File: src/rtl/opsel_pkg.sv
// Shared select-code, extension-mode and entry definitions for the ALU operand-A selector.
package opsel_pkg;

    localparam int unsigned SEL_SRC_BASE = 0;
    localparam logic        EXT_ZERO     = 1'b0;
    localparam logic        EXT_SIGN     = 1'b1;
    localparam int unsigned OPSEL_DATA_W = 32;

    typedef struct packed {
        logic [OPSEL_DATA_W-1:0] data;
        logic                    err;
        logic                    valid;
    } opsel_entry_t;

    // The immediate code sits directly after the last full-width source.
    function automatic int unsigned sel_imm(input int unsigned num_src);
        return SEL_SRC_BASE + num_src;
    endfunction

endpackage

File: src/rtl/opsel_skid_buf.sv
// Generic 2-entry valid/ready skid buffer: 1-cycle latency, 1 beat/cycle.
// in_rdy_o is registered (!skid valid); optional stall counter under ALU_OPSEL_STALL_CNT_EN.
module opsel_skid_buf #(
    parameter int W = 8
) (
    input  logic         clk_i,
    input  logic         rst_ni,
    input  logic         in_vld_i,
    output logic         in_rdy_o,
    input  logic [W-1:0] in_dat_i,
    output logic         out_vld_o,
    input  logic         out_rdy_i,
    output logic [W-1:0] out_dat_o
`ifdef ALU_OPSEL_STALL_CNT_EN
    ,
    output logic [15:0]  stall_cnt_o
`endif
);

    logic         main_vld_q, main_vld_d;
    logic [W-1:0] main_dat_q, main_dat_d;
    logic         skid_vld_q, skid_vld_d;
    logic [W-1:0] skid_dat_q, skid_dat_d;
    logic         accept;
    logic         xfer;

    assign in_rdy_o  = ~skid_vld_q;
    assign out_vld_o = main_vld_q;
    assign out_dat_o = main_dat_q;
    assign accept    = in_vld_i & ~skid_vld_q;
    assign xfer      = main_vld_q & out_rdy_i;

    always_comb begin
        main_vld_d = main_vld_q;
        main_dat_d = main_dat_q;
        skid_vld_d = skid_vld_q;
        skid_dat_d = skid_dat_q;
        if (skid_vld_q) begin
            // A full skid blocks acceptance, so only a drain can happen here.
            if (xfer) begin
                main_dat_d = skid_dat_q;
                skid_vld_d = 1'b0;
            end
        end else if (accept) begin
            if (!main_vld_q || xfer) begin
                main_vld_d = 1'b1;
                main_dat_d = in_dat_i;
            end else begin
                skid_vld_d = 1'b1;
                skid_dat_d = in_dat_i;
            end
        end else if (xfer) begin
            main_vld_d = 1'b0;
        end
    end

    always_ff @(posedge clk_i) begin
        if (!rst_ni) begin
            main_vld_q <= 1'b0;
            main_dat_q <= '0;
            skid_vld_q <= 1'b0;
            skid_dat_q <= '0;
        end else begin
            main_vld_q <= main_vld_d;
            main_dat_q <= main_dat_d;
            skid_vld_q <= skid_vld_d;
            skid_dat_q <= skid_dat_d;
        end
    end

`ifdef ALU_OPSEL_STALL_CNT_EN
    logic [15:0] stall_cnt_q, stall_cnt_d;

    always_comb begin
        stall_cnt_d = stall_cnt_q;
        if (main_vld_q && !out_rdy_i && stall_cnt_q != 16'hFFFF) begin
            stall_cnt_d = stall_cnt_q + 16'd1;
        end
    end

    always_ff @(posedge clk_i) begin
        if (!rst_ni) begin
            stall_cnt_q <= '0;
        end else begin
            stall_cnt_q <= stall_cnt_d;
        end
    end

    assign stall_cnt_o = stall_cnt_q;
`endif

endmodule

File: src/rtl/alu_operand_sel_pipe.sv
// ALU operand-A selector: N sources / extended immediate / illegal-code flag, registered through a skid buffer.
// 1-cycle latency, full rate, in_ready is registered; stall_cnt port exists only with ALU_OPSEL_STALL_CNT_EN.
module alu_operand_sel_pipe
    import opsel_pkg::*;
#(
    parameter int DATA_W  = 32,
    parameter int NUM_SRC = 4,
    parameter int IMM_W   = 5,
    parameter int SEL_W   = $clog2(NUM_SRC + 2)
) (
    input  logic                      CLK,
    input  logic                      Reset,
    input  logic                      in_valid,
    output logic                      in_ready,
    input  logic [SEL_W-1:0]          sel,
    input  logic [NUM_SRC*DATA_W-1:0] src,
    input  logic [IMM_W-1:0]          imm,
    input  logic                      imm_sext,
    output logic                      out_valid,
    input  logic                      out_ready,
    output logic [DATA_W-1:0]         out_data,
    output logic                      out_sel_err
`ifdef ALU_OPSEL_STALL_CNT_EN
    ,
    output logic [15:0]               stall_cnt
`endif
);

    localparam logic [SEL_W-1:0] SEL_IMM_C = SEL_W'(sel_imm(NUM_SRC));

    logic [DATA_W-1:0] imm_ext;
    logic [DATA_W-1:0] sel_dat;
    logic              sel_err;
    logic [DATA_W:0]   out_pay;

    generate
        if (IMM_W == DATA_W) begin : g_imm_full
            assign imm_ext = imm;
        end else begin : g_imm_ext
            assign imm_ext = {{(DATA_W-IMM_W){(imm_sext == EXT_SIGN) & imm[IMM_W-1]}}, imm};
        end
    endgenerate

    // Anything not matched below is an illegal code: zero data, error flagged.
    always_comb begin
        sel_dat = '0;
        sel_err = 1'b1;
        if (sel == SEL_IMM_C) begin
            sel_dat = imm_ext;
            sel_err = 1'b0;
        end
        for (int k = 0; k < NUM_SRC; k++) begin
            if (sel == SEL_W'(SEL_SRC_BASE + k)) begin
                sel_dat = src[k*DATA_W +: DATA_W];
                sel_err = 1'b0;
            end
        end
    end

    opsel_skid_buf #(
        .W (DATA_W + 1)
    ) u_skid (
        .clk_i       (CLK),
        .rst_ni      (Reset),
        .in_vld_i    (in_valid),
        .in_rdy_o    (in_ready),
        .in_dat_i    ({sel_err, sel_dat}),
        .out_vld_o   (out_valid),
        .out_rdy_i   (out_ready),
        .out_dat_o   (out_pay)
`ifdef ALU_OPSEL_STALL_CNT_EN
        ,
        .stall_cnt_o (stall_cnt)
`endif
    );

    assign out_sel_err = out_pay[DATA_W];
    assign out_data    = out_pay[DATA_W-1:0];

endmodule

File: config.mk
export PLATFORM = ihp-sg13g2
export DESIGN_NAME = alu_operand_sel_pipe
export DESIGN_NICKNAME = d
export VERILOG_FILES = /design/src/rtl/opsel_pkg.sv /design/src/rtl/opsel_skid_buf.sv /design/src/rtl/alu_operand_sel_pipe.sv
export SDC_FILE = /design/constraint.sdc
export NUM_CORES = 1
export LEC_CHECK = 0
export ABC_AREA = 1
export BUFFER_PORTS_ARGS = -buffer_cell sg13g2_buf_1
export CORE_MARGIN = 17
export CORE_UTILIZATION = 52
export CTS_CLUSTER_SIZE = 7
export DETAILED_ROUTE_END_ITERATION = 6
export PLACE_DENSITY = 0.86
export SETUP_SLACK_MARGIN = 0.15
export SYNTH_ARGS = -nofsm -noshare
export SYNTH_HDL_FRONTEND = slang
export SYNTH_SLANG_ARGS = --single-unit
File: constraint.sdc
create_clock -name CLK -period 1.5 [get_ports CLK]
set_clock_uncertainty 0.2 [all_clocks]
set_input_delay 0.3 -clock CLK [delete_from_list [all_inputs] [get_ports CLK]]
set_output_delay 0.3 -clock CLK [all_outputs]
set_load 0.02 [all_outputs]
# Yosys cells after proc, flatten, opt, wreduce, memory -nomap -nowiden
# Index checks and enable logic that the tools add are counted.
word_totals:
  elab_cells: 45
  regBits: 68
  output_inout_bits: 35
  inputBits: 141
op_classes:
  n_reduce_logical: 9
  n_eq_ne: 6
  bitwise_logic: 5
  muxes: 21
op_table:
  columns: ["cell", "n"]
  rows:
  - ["$mux 32", 5]
  - ["$mux 33", 4]
  - ["$mux 1", 12]
  - ["$reduce_and 3->1", 3]
  - ["$eq 3x2->1 const B", 2]
  - ["$reduce_bool 2->1", 3]
  - ["$ne 2x2->1 const B", 2]
  - ["$and 1x1->1", 3]
  - ["$eq 3x1->1 const B", 1]
  - ["$eq 3x3->1 const B", 1]
  - ["$logic_not 3->1", 1]
  - ["$not 1->1", 2]
  - ["$logic_not 1->1", 1]
  - ["$logic_or 1x1->1", 1]

# Longest topological paths before layout
logic_depth:
  word_depth: 9
  depth_mapped: 10

# Modules after synthesis
# Synthesis repeated with hierarchy kept, for this count alone.
hier_totals:
  hier_cells: 706
  area_unflattened_um2: 9197.2
by_module_without_submodules:
  columns: ["mod", "n_inst", "cells_per_inst", "area_per_inst_um2"]
  rows:
  - ["opsel_skid_buf", 1, 443, 6912.9]
  - ["alu_operand_sel_pipe", 1, 263, 2284.3]

# Worst setup path before layout
# Ideal clock, no wire load.
synth_timing:
  path_type: "in2reg"
  startpoint: "in sel[0]"
  endpoint: "reg u_skid.main_dat_q[15], in the netlist u_skid.out_dat_o[15]"
  slack_ns: 0.203
  path_buffers: 3
  stages: 10
  t_arrival_ns: 0.973
  path_cell_list: "buf_4 -> nor2_2 -> nand3_1 -> nor2b_2 -> buf_8 -> buf_8 -> nor2_1 -> nand2_2 -> nand2_1 -> a21oi_1"
synth_via:
  elab_chain_cells: 9
synth_lines:
  columns: ["item", "line", "source"]
  rows:
  - ["start: declaration", "alu_operand_sel_pipe.sv:15", "input logic [SEL_W-1:0] sel,"]
  - ["$eq 3x3->1", "alu_operand_sel_pipe.sv:48", "if (sel == SEL_IMM_C) begin"]
  - ["$mux 32", "alu_operand_sel_pipe.sv:48", null]
  - ["$mux 32 (3 in series)", "alu_operand_sel_pipe.sv:53", "if (sel == SEL_W'(SEL_SRC_BASE + k)) begin"]
  - ["$mux 32 (*)", "alu_operand_sel_pipe.sv:53", null]
  - ["$mux 33 (*)", "opsel_skid_buf.sv:45", "if (!main_vld_q || xfer) begin"]
  - ["$mux 33 (*)", "opsel_skid_buf.sv:44", "end else if (accept) begin"]
  - ["$mux 33 (*)", "opsel_skid_buf.sv:38", "if (skid_vld_q) begin"]
  - ["end signal: assignment", "opsel_skid_buf.sv:65", "main_dat_q <= main_dat_d;"]
  - ["end: declaration", "opsel_skid_buf.sv:21", "logic [W-1:0] main_dat_q, main_dat_d;"]
# Every way passes the cells marked *; elsewhere a longest branch is shown, timed or not. The select of a mux whose other input is x is not followed.
# A chain may end at the register's enable or synchronous reset.

# Final worst setup path
layout_timing:
  startpoint: "in sel[1]"
  endpoint: "reg u_skid.main_dat_q[27], in the netlist u_skid.out_dat_o[27]"
# The elaborated chain is that of the path after synthesis.

==> flow_metrics.py <==
metrics = {
    "synth": {
        "synth.top_cell.area_share_pct": 41.2,
        "synth.area.top_cells": "dfrbpq_1 (41%), a21oi_1 (11%), nor2_1 (8.6%)",
        "synth-seq-cells": 68,
        "synth.cell_area_sq_um": 8080,
        "yosysTopAreaCell": "dfrbpq_1",
        "synth_warnings": 1,
        "synth.avg_cell_area_sq_um": 13.2,
        "synth_cell_types": 19,
        "synth_seq_area_share_pct": 41.2,
        "synth_cells": 612,
    },
    "sta": {
        "tightest_slew_ns": 0.201,
        "fmax_mhz": 772,
        "final_hold_viol_count": 0,
        "setup_violations": 0,
        "finalMaxSlewViolations": 0,
        "grt_setup_unrepaired": "true",
        "layout_min_cycle_time_ns": 1.30,
        "finalWorstSetupSlack_ns": 0.204,
        "max_slew_margin_pct": 92.0,
        "post-route-period-util_pct": 86.4,
        "drv_fanout": 1,
    },
    "outcome": {
        "violations": "max-fanout violations",
        "outcome": "finished with violations",
    },
    "global_routing": {
        "grt_max_degree": 17,
        "gr-total-overflow": 0,
        "grt_pass1_vias": 5327,
        "grt_pass1_wl_mm": 35.9,
        "grt_usage_pct": 12.4,
        "grt_antenna_before_repair": 0,
    },
    "worst_setup_path": {
        "crit_type": "in -> reg",
        "r2r_end": "u_skid.out_dat_o[4]",
        "cp_slowest_cell": "buf_1",
        "worstReg2RegStart": "u_skid.skid_vld_q",
        "reg2reg_slack_ns": 0.21,
        "cp-end-kind": "flop",
        "crit_chain": "buf_1 -> inv_1 -> nor2_2 -> buf_1 -> buf_1 -> nand3_1 -> nand2_1 -> nor2_1 -> nand2_1 -> nand2_1 -> a21oi_1",
        "cp_data_required_time_ns": 1.51,
        "crit_end": "u_skid.out_dat_o[27]",
        "max_stage_delay_ns": 0.18,
        "crit_arrival_ns": 1.30,
        "reg2regPathDepth": 7,
        "crit_path_start": "sel[1]",
        "cp-start-kind": "primary input",
        "critPathMaxFanout": 8,
    },
    "route": {
        "final_antenna_net_count": 0,
        "route.metal4.wl_mm": 1.77,
        "metal3WireLength_mm": 9.80,
        "drc": 0,
        "vias": 5387,
        "routed_wl_mm": 23.3,
        "drtIter0Drc": 431,
        "vias_per_cell": 5.84,
        "first_pass_iters": 5,
        "wire_per_inst_um": 25.2,
        "wl_metal2_mm": 11.7,
    },
    "job": {
        "drv_cap": 0,
    },
    "final_layout": {
        "antenna_cells": 0,
        "layout-drive-gt1-share_pct": 8.78,
        "areaGrowthSynthToFinish_pct": 31.0,
        "stdcell_count": 923,
        "final_nets": 1054,
        "design_area_sq_um": 10600,
    },
    "placed_design": {
        "portBuffers": 175,
        "dp_hpwl_mm": 19.2,
        "placed_cells": 893,
        "place_ws_ns": -0.0952,
        "dpl-instance-area_sq_um": 10100,
        "gp_congestion": 0.610,
    },
    "floorplan": {
        "pin_count": 176,
        "nWellTaps": 0,
        "num_rows": 32,
        "coreArea_sq_um": 15000,
        "die-area_sq_um": 25200,
        "start_util_pct": 53.7,
        "die_w_um": 159,
        "die_h_um": 159,
    },
    "clock_tree": {
        "clk_pin_slew_ns": 0.03,
        "cts_root_buf": "buf_4",
        "cts_max_level": 4,
        "cts_buffers": 17,
        "cts_max_path_buffers": 2,
        "clock_sinks": 68,
        "hold_buffers": 0,
        "clk_latency_ns": 0.33,
        "cts_tree": "done",
    },
    "pwr": {
        "ir_worst_vdd_uv": 8180,
        "p_leak_nw": 341,
        "p_per_area_nw_per_um2": 441,
    },
    "hold_path": {
        "hold_depth": 3,
        "hold_class": "in -> reg",
    },
}
==> how the worst min path moves through the flow <==
stage | startpoint | to | slack, ns
6_report | Reset | u_skid.out_dat_o[8] | 0.03
5_1_grt | Reset | u_skid.out_dat_o[8] | 0.008
4_1_cts | Reset | u_skid.out_dat_o[8] | 0.007
3_5_place_dp | u_skid.skid_dat_q[32] | u_skid.skid_dat_q[32] | 0.09
3_3_place_gp | u_skid.skid_dat_q[32] | u_skid.skid_dat_q[32] | 0.08
2_1_floorplan | u_skid.skid_dat_q[32] | u_skid.skid_dat_q[32] | 0.07
==> cells by family after synthesis <==
kind of cell | count (synthesis) | synth area share (%)
buffers and inverters | 69 | 9.12
DFF | 68 | 41.2
and+or+nand+nor | 305 | 30.6
other | 1 | 0.0898
AOI/OAI and AO/OA | 169 | 19.0
==> routing by layer <==
| metal | up-vias | part of all wire (%) | track usage (%) |
|---|---|---|---|
| Metal5 | - | 0.039 | 0 |
| Metal4 | 4 | 7.6 | 0.464 |
| Metal3 | 314 | 42 | 18.4 |
| Metal2 | 2438 | 50 | 32.5 |
| Metal1 | 2631 | - | - |
==> cell usage in the layout, fill, tap and decap left out, drive strengths merged <==
master	count
nand3	71
nor3	1
dfrbpq	68
o21ai	68
buf	283
nand2	97
a21oi	101
nor2b	38
inv	30
nor2	98
tiehi	68
==> Yosys cell counts <==
library cell	number
a21oi_1	101
nor2_1	96
nand2_1	84
nand3_1	71
dfrbpq_1	68
o21ai_1	68
nor2b_1	37
buf_2	19
buf_1	15
inv_1	14
nand2_2	13
buf_4	8
buf_8	8
inv_2	4
nor2_2	2
buf_16	1
nor2b_2	1
nor3_1	1
tiehi	1
==> registers in the layout (all words and copies together), names as in the netlist <==
signal and count:
u_skid.skid_dat_q 33, u_skid.skid_vld_q 1, u_skid.out_vld_o 1, u_skid.out_dat_o 33
==> area by class of cell <==
| type | instances | area, sq um |
|---|---|---|
| sequential | 68 | 3330 |
| fill | 742 | 4450 |
| timing repair buffer | 266 | 2180 |
| tie | 68 | 494 |
| clock inverter | 12 | 65.3 |
| clock buffer | 17 | 392 |
| inverter | 18 | 107 |
| multi-input combinational | 474 | 4020 |
==> power by group <==
| group | total, mW | internal [mW] | switching (mW) |
|---|---|---|---|
| Combinational | 0.675 | 0.258 | 0.416 |
| Clock | 1.36 | 0.827 | 0.533 |
| Sequential | 2.64 | 2.60 | 0.0421 |
==> per-stage QoR <==
step           setup TNS (ns)  power, mW  utilization, %  hold slack (ns)
3_5_place_dp           -0.952       3.31            66.9           0.0890
5_1_grt                     0       4.85            70.4          0.00776
4_1_cts                     0       4.67            70.0          0.00717
3_3_place_gp                0       3.28            66.9           0.0800
6_report                    0       4.67            70.4           0.0323
2_1_floorplan               0       3.04               -           0.0667
==> repair_timing <==
action                     CTS  global route
setup buffers                0             1
gates resized for setup      3            17
setup endpoints to repair    3            52
pin swaps                    0             1
==> critical path: cells and delay by family <==
family,cells,cell delay (ns)
and+or+nand+nor,6,0.46
buffers and inverters,4,0.47
AOI/OAI and AO/OA,1,0.08
Power figures use the tool's default switching activity.
